## src/rtl/cpu_run_ctrl.sv

```systemverilog
// Run-control sequencer: turns monitor start/step/quit pulses into single-cycle
// cpu_start / quit_cmd strobes, with N-instruction stepping, a PC breakpoint,
// a post-stop drain window, and start deferral until DRAM calibration is done.
module cpu_run_ctrl #(
  parameter int STEP_W    = 16,
  parameter int DRAIN_CYC = 5
) (
  input  logic              clk,
  input  logic              rst_n,
  input  logic              init_calib_complete,
  input  logic              cmd_start,
  input  logic              cmd_step,
  input  logic              cmd_quit,
  input  logic [STEP_W-1:0] step_cnt,
  input  logic              brk_en,
  input  logic [31:0]       brk_addr,
  input  logic [31:0]       pc_ex,
  input  logic              pc_adv,
  output logic              cpu_start,
  output logic              quit_cmd,
  output logic              running,
  output logic              brk_hit,
  output logic              step_done
);

  localparam int DRN_W = (DRAIN_CYC > 1) ? $clog2(DRAIN_CYC) : 1;

  typedef enum logic [2:0] {S_IDLE, S_ARMED, S_RUN, S_STEP, S_STOP} state_t;

  state_t            state, state_nxt;
  logic              armed_step, armed_step_nxt;
  logic [STEP_W-1:0] cnt, cnt_nxt;
  logic [DRN_W-1:0]  drain, drain_nxt;
  logic              cpu_start_nxt, quit_nxt, brk_hit_nxt, step_done_nxt;
  logic              brk_match, cnt_end;

  // Breakpoint only counts when the EX instruction actually retires this cycle.
  assign brk_match = pc_adv & brk_en & (pc_ex == brk_addr);
  assign cnt_end   = (state == S_STEP) & pc_adv & (cnt == STEP_W'(1));
  assign running   = (state == S_RUN) | (state == S_STEP);

  // State, counters and registered strobes.
  always_ff @(posedge clk or negedge rst_n) begin
    if (!rst_n) begin
      state      <= S_IDLE;
      armed_step <= 1'b0;
      cnt        <= '0;
      drain      <= '0;
      cpu_start  <= 1'b0;
      quit_cmd   <= 1'b0;
      brk_hit    <= 1'b0;
      step_done  <= 1'b0;
    end else begin
      state      <= state_nxt;
      armed_step <= armed_step_nxt;
      cnt        <= cnt_nxt;
      drain      <= drain_nxt;
      cpu_start  <= cpu_start_nxt;
      quit_cmd   <= quit_nxt;
      brk_hit    <= brk_hit_nxt;
      step_done  <= step_done_nxt;
    end
  end

  // Next-state and next-strobe decode.
  always_comb begin
    state_nxt      = state;
    armed_step_nxt = armed_step;
    cnt_nxt        = cnt;
    drain_nxt      = drain;
    cpu_start_nxt  = 1'b0;
    quit_nxt       = 1'b0;
    brk_hit_nxt    = brk_hit;
    step_done_nxt  = 1'b0;
    case (state)
      S_IDLE: begin
        // Start wins over step when both arrive together.
        if (cmd_start | cmd_step) begin
          brk_hit_nxt    = 1'b0;
          armed_step_nxt = ~cmd_start;
          if (!cmd_start)
            cnt_nxt = (step_cnt == '0) ? STEP_W'(1) : step_cnt;
          if (init_calib_complete) begin
            state_nxt     = cmd_start ? S_RUN : S_STEP;
            cpu_start_nxt = 1'b1;
          end else begin
            state_nxt = S_ARMED;
          end
        end
      end
      S_ARMED: begin
        if (cmd_quit) begin
          state_nxt = S_IDLE;
        end else if (init_calib_complete) begin
          state_nxt     = armed_step ? S_STEP : S_RUN;
          cpu_start_nxt = 1'b1;
        end
      end
      S_RUN, S_STEP: begin
        if ((state == S_STEP) && pc_adv)
          cnt_nxt = cnt - STEP_W'(1);
        if (cmd_quit | brk_match | cnt_end) begin
          // All stop causes merge into a single quit strobe.
          state_nxt = S_STOP;
          drain_nxt = DRN_W'(DRAIN_CYC - 1);
          quit_nxt  = 1'b1;
          if (brk_match) brk_hit_nxt   = 1'b1;
          if (cnt_end)   step_done_nxt = 1'b1;
        end else if (!init_calib_complete) begin
          // Status block halts on its own here; no quit strobe needed.
          state_nxt = S_STOP;
          drain_nxt = DRN_W'(DRAIN_CYC - 1);
        end
      end
      S_STOP: begin
        if (drain == '0) state_nxt = S_IDLE;
        else             drain_nxt = drain - DRN_W'(1);
      end
      default: state_nxt = S_IDLE;
    endcase
  end

endmodule

```

## config.mk

```make
export PLATFORM = ihp-sg13g2
export DESIGN_NAME = cpu_run_ctrl
export DESIGN_NICKNAME = d
export VERILOG_FILES = /design/src/rtl/cpu_run_ctrl.sv
export SDC_FILE = /design/constraint.sdc
export NUM_CORES = 1
export LEC_CHECK = 0
export BUFFER_PORTS_ARGS = -buffer_cell sg13g2_buf_2
export CAP_MARGIN = 30
export CORE_MARGIN = 30
export CORE_UTILIZATION = 45
export CTS_CLUSTER_SIZE = 6
export DETAILED_ROUTE_END_ITERATION = 10
export GPL_TIMING_DRIVEN = 0
export PLACE_DENSITY = 0.79
export SLEW_MARGIN = 5
export SYNTH_ARGS = -nofsm -noshare
export SYNTH_HDL_FRONTEND = slang
export SYNTH_SLANG_ARGS = --single-unit
```

## constraint.sdc

```tcl
create_clock -name clk -period 1.2 [get_ports clk]
set_clock_uncertainty 0.1 [all_clocks]
set_input_delay 0.18 -clock clk [delete_from_list [all_inputs] [get_ports clk]]
set_output_delay 0.18 -clock clk [all_outputs]
set_load 0.1 [all_outputs]
```

Yosys cells after proc, flatten, opt, wreduce, memory -nomap -nowiden --
Cells that the tools add are included.
Word-level totals: register bits 27, bits in latches 0, RAM bits 0, bits in read-only memories 0, bits of input ports 88, memories kept 0
Cells by class: add/subtract/negate cells 2, multiply operators 0, divide/modulo/power cells 0, order comparisons 0, eq/ne operators 15, shift-type cells 0, multiplexer cells 30, bitwise logic cells 9, reduce and logical (&&, ||, !) cells 12
Operator list (number):
- 16-bit two-way mux | 4
- 32-bit == test | 1
- 16-bit case mux with 2 select lines | 1
- 3-bit two-way mux | 7
- 16-bit by 1-bit == test with 1-bit output (second input constant) | 1
- 16-bit logical NOT | 1
- 16-bit by 1-bit subtractor with 16-bit output (second input constant) | 1
- 2-bit inequality test (second input constant) | 7
- 1-bit two-way mux | 13
- 3-bit case mux with 4 select lines | 1
- 4-bit AND reduction | 3
- 3-bit by 2-bit == test with 1-bit output (second input constant) | 2
- 3-bit logical NOT | 2
- 3-bit inequality test (second input constant) | 2
- 3-bit case mux with 2 select lines | 1
- 1-bit AND | 4
- 1-bit OR | 4
- 1-bit case mux with 2 select lines | 2
- 2-bit nonzero test | 2
- 3-bit by 1-bit == test with 1-bit output (second input constant) | 1
- 3-bit == test (second input constant) | 1
- 3-bit AND reduction | 1
- 3-bit by 1-bit subtractor with 3-bit output (second input constant) | 1
- 2-bit two-way mux | 1
- other kinds (4) | 4

Longest topological paths before layout --
Gate-level depths: netlist (run 1).
word-level depth 6, mapped depth 7, depth with buffers taken out 7

Worst setup path after synthesis (run 1) --
No wires, ideal clock.
path type register -> register, start point register cnt[2], end point register state[0], library setup time 0.122 ns, arrival time 1.055 ns, slack -0.077 ns, cell stages (with the launch flop) 7, path through dfrbpq_1 -> nor4_2 -> nand2_1 -> nor3_1 -> a21oi_2 -> a21oi_1 -> mux2_1
On the way: longest elaborated chain between the ends 5
RTL lines:
- start: declaration | line 32 | logic [STEP_W-1:0] cnt, cnt_nxt;
- start signal: assignment | line 56 | cnt <= cnt_nxt;
- 16-bit by 1-bit == test with 1-bit output * | line 39 | assign cnt_end = (state == S_STEP) & pc_adv & (cnt == STEP_W'(1));
- 1-bit AND * | line 39
- 1-bit OR * | line 102 | if (cmd_quit | brk_match | cnt_end) begin
- 3-bit inequality test (no line) or 3-bit two-way mux (tied branches)
- 4-bit AND reduction (no line) or 3-bit case mux with 4 select lines (tied branches)
- end signal: assignment | line 54 | state <= state_nxt;
- end: declaration | line 30 | state_t state, state_nxt;
Every way passes the cells marked *; elsewhere a longest branch is shown, timed or not. A chain may end at the register's enable or synchronous reset.

Final worst setup path (run 1) --
start point register cnt[4], end point register cnt[11]
On the way: longest elaborated chain between the ends 3
RTL lines:
- 16-bit by 1-bit subtractor with 16-bit output | line 101 | cnt_nxt = cnt - STEP_W'(1);
- 16-bit two-way mux | line 100 | if ((state == S_STEP) && pc_adv)
- 16-bit case mux with 2 select lines | line 75 | case (state)
Every way passes these cells. The select of a mux whose other input is x is not followed.

==> run metrics, run 1 <==
Worst Reg-to-Reg Cells=8; initial antenna violation count=0; Layout area overhead=45.75%; Port Buf Inserts=92; Die Area=~0.022 mm^2; vias per cell=6.191; commonest non-fill, non-tap cells in the layout=98 x buf_2, 32 x buf_1, 30 x o21ai_1; drc violations=0; Placement Setup Slack=-0.2847 ns; Slew @ Worst Pin=0.2917 ns; row cnt=23; Worst slew margin=88.37%; Final setup viols=7; max cap viols=0; simple-gate share of the synthesized area=23.35%; post-synth cell types=28; Hold Path Cell Cnt=2; Pwr Density=just over 800 mW/mm^2; Non-Filler Instances=382; Cell Area, Synth=0.003435 mm^2; pin count of the biggest net entering global routing=9; Final Cell Area=0.005006 mm^2; Initial DRC Count=around 170; Detail Route Antenna Nets=0; Routed wire per std cell=29.97 um; Crit Path Max Fanout=4; IO Pins=93; Fin Hold WS=~0.047 ns; Synth Net Count=328; Crit Path Class=reg2reg; R2R Setup Slk=-0.04 ns; period utilization=103.3%; Worst Path Arrival=around 1.2 ns; Max Clk Rate=806.6 MHz; Seq/Total Area, Yosys=38.51%; first-pass GRT wire length=15510 um; CTS H-tree lvls=2; clock transition at the registers of the reported paths=0.05 ns; Mapped Cells=240; n_taps=0; Hold Crit Class=in2reg; status=complete, but fails checks; Worst Hold End=armed_step$_DFFE_PN0P_; cell total after placement=343; final net count=about 470; Total GRT Usage=6.593%; final hold vios=0; hold path startpoint=cmd_start; total CTS buffers=5; Slew Viols, Final=0; Primary FF master, synth=dfrbpq_1; multiplexer share of the synthesized area=roughly 1.1%; main combinational cell family by area after synthesis=simple AND/OR/NAND/NOR gates; worst flop-to-flop path startpoint=cnt[4]$_DFFE_PN0P_; Period minus WS final=1.240 ns; unrepaired setup endpoints after global routing=true; TritonRoute pass-1 iters=4; CTS Hold Buffers Added=0; worst setup margin=-0.03974 ns; peak supply drop=approximately 5 mV; GP Congestion=0.5196; # diodes=0; Core Region=roughly 0.0076 mm^2; Crit Reg-Reg Endpoint=cnt[11]$_DFFE_PN0P_; max-fanout violation count=0; vias in the first global route=about 2200; standby leakage power=198.0 nW; Cell Area, Placed=0.004362 mm^2; yosys warns=1; Compound-Gate Fraction of Synth Area=20.06%; Total Routed Length=11450 um; Worst Path Required=~1.2 ns; initial core utilization=45.47%; DIE HEIGHT=147.4 um; global route total overflow=0; Synth Register Bits=27; Max clock buf depth=2; root buf cell=buf_4; failing checks=negative setup slack; CTS tree=done; Startpoint Class=flop; share of cells above drive strength 1=38.74%; commonest non-fill, non-tap cell in the layout=buf_2; worst skew pair latency=0.20 ns; clk sinks=27; hpwl dp=8929 um; die extent in x=147.4 um; xor and xnor area share after synthesis=11.41%; Vias=2365; syn_area_per_cell=14.31 um^2; CP endpoint kind=flop
[power by group]
part / internal, W / switching [W]
logic: 0.000829 / 0.000896
clock network: 0.000157 / 0.000184
registers: 0.00174 / 0.000248
[registers in the layout (all words and copies together), names as in the netlist]
name / cells
cpu_start: 1
step_done: 1
cnt: 16
brk_hit: 1
quit_cmd: 1
armed_step: 1
state: 3
drain: 3
[what timing repair did]
item                                    4_1_cts  5_1_grt
setup buffers                                21       16
pin swaps                                    12       21
resized for setup                            31       26
endpoints found under the setup margin       25       26
[layout make-up]
cell class	count	area (um^2)
inverter	19	116.1
clock buffer	5	72.58
buffer	6	114.3
timing repair buffer	137	1325
clock inverter	1	5.443
sequential	27	1339
fill	373	2547
multi-input combinational	187	2034
[logic make-up after synthesis]
kind of cell	after synthesis
AO/OA/AOI/OAI	70
XOR/XNOR	27
buffers and inverters	26
flip-flops	27
multiplexers	2
AND/OR/NAND/NOR	88
[worst max path at each step]
stage	startpoint	end	slack, ns	cells past startpoint
CTS	cnt[4]$_DFFE_PN0P_	cnt[12]$_DFFE_PN0P_	-0.04	8
global route	cnt[4]$_DFFE_PN0P_	cnt[12]$_DFFE_PN0P_	-0.13	8
floorplan	pc_ex[11]	state[0]$_DFFE_PN0P_	-0.02	6
global placement	pc_ex[6]	state[0]$_DFFE_PN0P_	-0.27	7
detailed placement	state[0]$_DFFE_PN0P_	cnt[4]$_DFFE_PN0P_	-0.28	7
finish	cnt[4]$_DFFE_PN0P_	cnt[11]$_DFFE_PN0P_	-0.04	8
[metal layers]
layer,global-route usage (%),wire [um],up-vias
Metal1,-,-,1161
Metal4,0.1674,853,0
Metal5,0,0,-
Metal2,20.05,7094,1072
Metal3,7.671,3498,132
[critical path, stage by stage (launching register included)]
cell and delay, ns:
dfrbpq_2 0.19, nor4_2 0.13, buf_2 0.13, nand4_1 0.10
buf_2 0.12, buf_1 0.09, o21ai_1 0.12, nand2_1 0.07
a22oi_1 0.07
[metrics by stage]
step	util, %	TNS (ns)	power (W)
3_5_place_dp	57.75	-4.403	0.003175
4_1_cts	62.33	-0.1577	0.003695
6_report	66.27	-0.2128	0.004050
2_1_floorplan	-	-0.03069	0.002742
5_1_grt	66.27	-1.160	0.004233
3_3_place_gp	56.69	-3.259	0.003082
[cells in the mapped netlist (3+ instances only)]
library cell,instances,area share (%)
a21oi_1,21,5.5
buf_1,3,0.63
o21ai_1,30,7.9
inv_1,19,3.0
a22oi_1,11,3.5
buf_4,3,1.3
nand4_1,8,2.5
and2_1,3,0.79
nand2b_1,6,1.6
nor2_1,8,1.7
xnor2_1,26,11
nor2b_1,5,1.3
a21o_1,5,1.8
nor3_1,13,3.4
nor4_1,8,2.5
dfrbpq_1,27,39
nand3_1,7,1.8
nand2_1,24,5.1
Note: power is estimated with default switching activity, not from simulation.
==> run 2, diff against run 1 <==
--- a/config.mk
+++ b/config.mk
@@ -6,8 +6,9 @@
 export NUM_CORES = 1
 export LEC_CHECK = 0
+export ABC_AREA = 1
 export BUFFER_PORTS_ARGS = -buffer_cell sg13g2_buf_2
 export CAP_MARGIN = 30
 export CORE_MARGIN = 30
-export CORE_UTILIZATION = 45
+export CORE_UTILIZATION = 46
 export CTS_CLUSTER_SIZE = 6
 export DETAILED_ROUTE_END_ITERATION = 10
==> constraint.sdc (replaced) <==
create_clock -name clk -period 1.2 [get_ports clk]
set_clock_uncertainty 0.1 [all_clocks]
set_input_delay 0.12 -clock clk [delete_from_list [all_inputs] [get_ports clk]]
set_output_delay 0.12 -clock clk [all_outputs]
set_load 0.1 [all_outputs]
==> run metrics, run 2 <==
status=complete, but fails checks; failing checks=negative setup slack; Routed wire per std cell=25.92 um (-13%); Startpoint Class=flop; worst skew pair latency=0.20 ns (about the same); CTS H-tree lvls=2 (unchanged); CP Buf/Inv Count=2 (-1); syn_area_per_cell=11.76 um^2 (-18%); max-fanout violation count=0 (unchanged); Worst slew margin=87.59% (-0.78 points); Crit Path Max Fanout=3 (-1); Detail Route Antenna Nets=0 (unchanged); Worst Path Required=1.17 ns (about the same); Crit path largest cell delay=0.20 ns (about the same); crit-path leading delay family=simple AND/OR/NAND/NOR gates; Core Region=0.007845 mm^2 (+3.9%); Initial DRC Count=223 (+29%); Metal4 Routed Length=1030 um (+21%); Crit Path Class=reg2reg; Metal3 WL=4749 um (+36%); unrepaired setup endpoints after global routing=true; Slew Viols, Final=0 (unchanged); Primary FF master, synth=dfrbpq_1; Seq/Total Area, Yosys=35.03% (-3.5 points); Layout area overhead=47.43%; Final Cell Area=0.005567 mm^2 (+11%); Largest register FFs=16 (unchanged); commonest non-fill, non-tap cell in the layout=buf_2; Hold Crit Class=in2reg; CP endpoint kind=flop; Vias=2752 (+16%); cells taking the most area after synthesis=dfrbpq_1 35%, nand2_1 12%, nor2_1 10%; root buf cell=buf_4; yosys warns=1 (unchanged); CTS tree=done; n_taps=0 (unchanged); hpwl dp=8809 um (-1.3%); max cap viols=0 (unchanged); Mapped Cells=321 (+34%); clock transition at the registers of the reported paths=0.05 ns (about the same); # diodes=0 (unchanged); largest registers=cnt: 16 flops, drain: 3 flops, state: 3 flops; final hold vios=0 (unchanged); Pwr Density=843.9 mW/mm^2 (+4.3%); Total Routed Length=12420 um (+8.5%); die extent in x=150.6 um (+2.2%); multiplexer share of the synthesized area=0% (-1.1 points); standby leakage power=187.4 nW (-5.4%); P_sw=0.001629 W (+23%); Synth Register Bits=27 (unchanged); pin count of the biggest net entering global routing=9 (unchanged); area share of the largest cell type after synthesis=35.03% (-3.5 points); Cell Area, Placed=0.004687 mm^2 (+7.4%); commonest non-fill, non-tap cells in the layout=104 x buf_2, 54 x nand2_1, 46 x inv_1; total CTS buffers=5 (unchanged); TNS Setup=-3.976 ns (-3.763 ns); Die Area=0.02268 mm^2 (+4.4%); vias per cell=5.745 (-7.2%); Final setup viols=24 (+17); commonest cells in the netlist=61 x nand2_1, 52 x nor2_1, 47 x inv_1; Metal2 WL=6637 um (-6.4%); peak supply drop=5.269 mV (+8.1%); Slew @ Worst Pin=0.3111 ns (+0.01944 ns); Worst Path Arrival=1.45 ns (+0.24 ns); first-pass GRT wire length=17170 um (+11%); count leader, synth=nand2_1; global route total overflow=0 (unchanged); Cell Area, Synth=0.003776 mm^2 (+9.9%); sw frac=34.68% (+1.9 points); Fin Hold WS=0.02513 ns (-0.02213 ns); row cnt=23 (unchanged); Compound-Gate Fraction of Synth Area=13.79% (-6.3 points); clk sinks=27 (unchanged); GP Congestion=0.5760 (+11%); vias in the first global route=2595 (+18%); P_int=0.003068 W (+13%); post-synth cell types=27 (-3.6%); initial core utilization=48.13% (+2.7 points); Combinational Power Share=50.7% (+8.1 points); Synth Net Count=409 (+25%); Max Clk Rate=674.3 MHz (-16%); leading area contributor after synthesis=dfrbpq_1; worst setup margin=-0.2829 ns (-0.2432 ns); simple-gate share of the synthesized area=37.58% (+14 points); initial antenna violation count=0 (unchanged); TritonRoute pass-1 iters=4 (unchanged); share of cells above drive strength 1=35.70% (-3.0 points); Period minus WS final=1.483 ns (+0.2432 ns); Crit-path slowest cell=dfrbpq_2; Flop pwr share=41.6% (-7.4 points); final net count=568 (+21%); drc violations=0 (unchanged); IO Pins=93 (unchanged); Reg with most FFs=cnt; crit-path cells=nor2_2 > nand2_2 > nor3_2 > nand3_1 > buf_2 > buf_1 > o21ai_1 > o21ai_1 > a22oi_1; DIE HEIGHT=150.6 um (+2.2%); xor and xnor area share after synthesis=4.613% (-6.8 points); Clk pwr share=7.7% (-0.7 points); Placement Setup Slack=-0.4756 ns (-0.1909 ns); period utilization=123.6% (+20 points); main combinational cell family by area after synthesis=simple AND/OR/NAND/NOR gates; Max clock buf depth=2 (unchanged); Total GRT Usage=6.948% (+0.36 points); max layer used=Metal4; total power=0.004697 W (+16%); CP dominant cell by count=o21ai_1; Port Buf Inserts=92 (unchanged)
run 2: changes by cell type in the layout (fill, tap and decap cells not counted), sizes merged, moves of 14 or more:
cell and change:
buf +14, inv +29, nand2 +40, nor2 +50
xnor2 -16
run 2: cells by family after synthesis:
group,Yosys count
AND/OR/NAND/NOR,173
buffers and inverters,54
XOR/XNOR,12
flip-flops,27
AO/OA/AOI/OAI,55
run 2: metal layers:
layer | GRT usage, % | vias up
Metal2 | 18.61 | 1231
Metal5 | 0 | -
Metal3 | 9.843 | 155
Metal1 | - | 1366
Metal4 | 0.4317 | 0
run 2: power groups by stage:
stage	clock network, W	logic, W	registers [W]
floorplan	0	0.000964	0.00195
global placement	0	0.00136	0.00192
detailed placement	0	0.00143	0.00193
CTS	0.000368	0.00199	0.00193
global route	0.000399	0.00255	0.00197
finish	0.000361	0.00238	0.00195
run 2: timing repair:
action | in CTS | in global routing
gates cloned | 0 | 0
hold endpoints to repair | 1 | 0
pin swaps | 19 | 26
setup endpoints to repair | 25 | 26
setup buffers | 52 | 19
gates resized for setup | 45 | 36
hold buffers | 1 | 0
run 2: worst paths after layout:
| path | from | endpoint | slack (ns) | cells past startpoint |
|---|---|---|---|---|
| max | cnt[2]$_DFFE_PN0P_ | cnt[13]$_DFFE_PN0P_ | -0.28 | 9 |
| min | init_calib_complete | cpu_start$_DFF_PN0_ | 0.03 | 3 |
| max reg2reg | cnt[2]$_DFFE_PN0P_ | cnt[13]$_DFFE_PN0P_ | -0.28 | 9 |
| min reg2reg | drain[2]$_DFFE_PN0P_ | drain[2]$_DFFE_PN0P_ | 0.19 | 2 |
| max in group asynchronous | rst_n | drain[2]$_DFFE_PN0P_ | 0.26 | 4 |
| min in group asynchronous | rst_n | state[2]$_DFFE_PN0P_ | 0.16 | 2 |
run 2: final cells by class:
cell class	count	area, um^2
inverter	48	274.0
buffer	5	103.4
multi-input combinational	240	2244
fill	379	2279
timing repair buffer	153	1533
clock inverter	1	5.443
clock buffer	5	72.58
sequential	27	1334
run 2: worst reg2reg max path, stage delays in order, from the launching register on:
cell	delay, ns
dfrbpq_2	0.20
nor2_2	0.08
nand2_2	0.07
nor3_2	0.10
nand3_1	0.19
buf_2	0.14
buf_1	0.07
o21ai_1	0.16
o21ai_1	0.12
a22oi_1	0.11
run 2: stage by stage:
stage	instances	utilization [%]
after floorplan	321	-
after global placement	413	58.81
after detailed placement	423	59.74
after CTS	479	68.66
after global routing	479	70.95
final	479	70.95
==> run 3, diff against run 2 <==
BUFFER_PORTS_ARGS = not set   (was -buffer_cell sg13g2_buf_2)
CORE_UTILIZATION = 52   (was 46)
CTS_BUF_LIST = sg13g2_buf_16   (was not set)
DONT_BUFFER_PORTS = 1   (was not set)
PLACE_DENSITY = 0.72   (was 0.79)
==> run metrics, run 3 (synthesis gave the netlist of run 2 again) <==
peak supply drop=7.513 mV (+43%); Startpoint Class=flop; share of cells above drive strength 1=19.08% (-17 points); status=complete, but fails checks; Cell Area, Placed=0.003823 mm^2 (-18%); worst skew pair latency=0.14 ns (-0.06 ns); unrepaired setup endpoints after global routing=true; Pwr Density=1009 mW/mm^2 (+20%); CP endpoint kind=flop; worst setup margin=-0.1920 ns (+0.09092 ns); Placement Setup Slack=-0.5118 ns (-0.03625 ns); row cnt=22 (-4.3%); Worst slew margin=81.76% (-5.8 points); CTS tree=done; die extent in x=145.2 um (-3.6%); DIE HEIGHT=145.2 um (-3.6%); Slew Viols, Final=0 (unchanged); Hold Crit Class=in2reg; Reg with most FFs=cnt; vias in the first global route=2401 (-7.5%); Final setup viols=21 (-13%); Layout area overhead=26.77%; clk sinks=27 (unchanged); Crit-path slowest cell=dfrbpq_2; Total GRT Usage=6.979% (+0.031 points); initial antenna violation count=0 (unchanged); standby leakage power=174.4 nW (-7.0%); clock transition at the registers of the reported paths=0.02 ns (-0.03 ns); Worst Path Required=1.12 ns (-0.05 ns); Total Routed Length=11080 um (-11%); n_taps=0 (unchanged); max-fanout violation count=0 (unchanged); CP dominant cell by count=nor2_2; CTS H-tree lvls=2 (unchanged); Largest register FFs=16 (unchanged); commonest non-fill, non-tap cell in the layout=nand2_1; initial core utilization=53.44% (+5.3 points); Worst Path Arrival=1.31 ns (-0.14 ns); max cap viols=0 (unchanged); final hold vios=0 (unchanged); Vias=2379 (-14%); CP Buf/Inv Count=2 (unchanged); Period minus WS final=1.392 ns (-0.09092 ns); first-pass GRT wire length=16400 um (-4.5%); Crit Path Max Fanout=5 (+2); Detail Route Antenna Nets=0 (unchanged); Max clock buf depth=2 (unchanged); IO Pins=93 (unchanged); Max Clk Rate=718.4 MHz (+6.5%); Crit Path Class=reg2reg; Core Region=0.007065 mm^2 (-9.9%); root buf cell=buf_16; GP Congestion=0.5832 (+1.3%); commonest non-fill, non-tap cells in the layout=54 x nand2_1, 48 x nor2_1, 45 x inv_1; final net count=482 (-15%); largest registers=cnt: 16 flops, drain: 3 flops, state: 3 flops; vias per cell=6.053 (+5.4%); crit-path leading delay family=simple AND/OR/NAND/NOR gates; Crit path largest cell delay=0.20 ns (about the same); total power=0.004827 W (+2.8%); crit-path cells=nor2_2 > nand2_2 > nor3_2 > nand3_1 > buf_2 > nor2_2 > buf_1 > nand2_2 > nor2_2 > o21ai_1 > nand2_1 > nand2_1; Initial DRC Count=264 (+18%); Die Area=0.02109 mm^2 (-7.0%); period utilization=116.0% (-7.6 points); Slew @ Worst Pin=0.4573 ns (+0.1462 ns); total CTS buffers=5 (unchanged); TritonRoute pass-1 iters=4 (unchanged); global route total overflow=0 (unchanged); pin count of the biggest net entering global routing=19 (+10); failing checks=negative setup slack; drc violations=0 (unchanged); # diodes=0 (unchanged); hpwl dp=7734 um (-12%); Final Cell Area=0.004786 mm^2 (-14%); Port Buf Inserts=0 (-100%); Routed wire per std cell=28.19 um (+8.7%)
-- run 3: cell count changes in the layout (fill, tap and decap cells not counted) --
| cell | previous run | this run |
|---|---|---|
| buf_1 | 38 | 42 |
| buf_2 | 104 | 16 |
| inv_2 | 1 | 2 |
| buf_4 | 7 | 4 |
| inv_1 | 46 | 45 |
| buf_16 | 3 | 5 |
| buf_8 | 10 | 6 |
| dlygate4sd3_1 | 1 | 4 |
| nor2_1 | 44 | 48 |
| nor2_2 | 14 | 10 |
-- run 3: final timing paths --
kind | startpoint | endpoint | slack, ns | cells after the start
min reg2reg | armed_step$_DFFE_PN0P_ | armed_step$_DFFE_PN0P_ | 0.19 | 2
max | cnt[0]$_DFFE_PN0P_ | cnt[11]$_DFFE_PN0P_ | -0.19 | 12
min in group asynchronous | rst_n | armed_step$_DFFE_PN0P_ | 0.41 | 1
max in group asynchronous | rst_n | quit_cmd$_DFF_PN0_ | 0.21 | 2
min | init_calib_complete | cpu_start$_DFF_PN0_ | 0.03 | 2
max reg2reg | cnt[0]$_DFFE_PN0P_ | cnt[11]$_DFFE_PN0P_ | -0.19 | 12
-- run 3: power breakdown --
part           switching, W  internal, W  total [W]
sequential         0.000260      0.00177    0.00203
combinational       0.00105     0.000863    0.00192
clock              0.000267     0.000610   0.000877
total               0.00158      0.00325    0.00483
-- run 3: area by class of cell --
class / instances / area [um^2]
clock buffer: 5 / 226.8
timing repair buffer: 66 / 622.3
inverter: 48 / 275.8
buffer: 6 / 92.53
clock inverter: 1 / 5.443
sequential: 27 / 1334
fill: 360 / 2279
multi-input combinational: 240 / 2230
-- run 3: what timing repair did --
item	in CTS	in global routing
hold buffers	4	0
setup buffers	61	14
resized for setup	27	38
endpoints found under the hold margin	8	0
setup endpoints to repair	24	27
pin swaps	19	18
-- run 3: layer usage --
metal	GRT usage [%]	vias to the layer above	part of all wire (%)	routed length, um
Metal1	-	1193	-	-
Metal2	18.01	1032	51	5689
Metal3	10.24	148	41	4516
Metal4	0.6318	6	7.7	858
Metal5	0	-	0.12	13
-- run 3: through the flow --
step	instances	util (%)	setup TNS, ns	hold slack, ns
after floorplan	321	-	-0.02821	0.1015
after global placement	321	53.49	-4.492	0.1043
after detailed placement	327	54.11	-7.840	0.1088
after CTS	396	65.90	-1.832	0.007987
after global routing	393	67.75	-4.511	0.01969
final	393	67.75	-2.840	0.02549
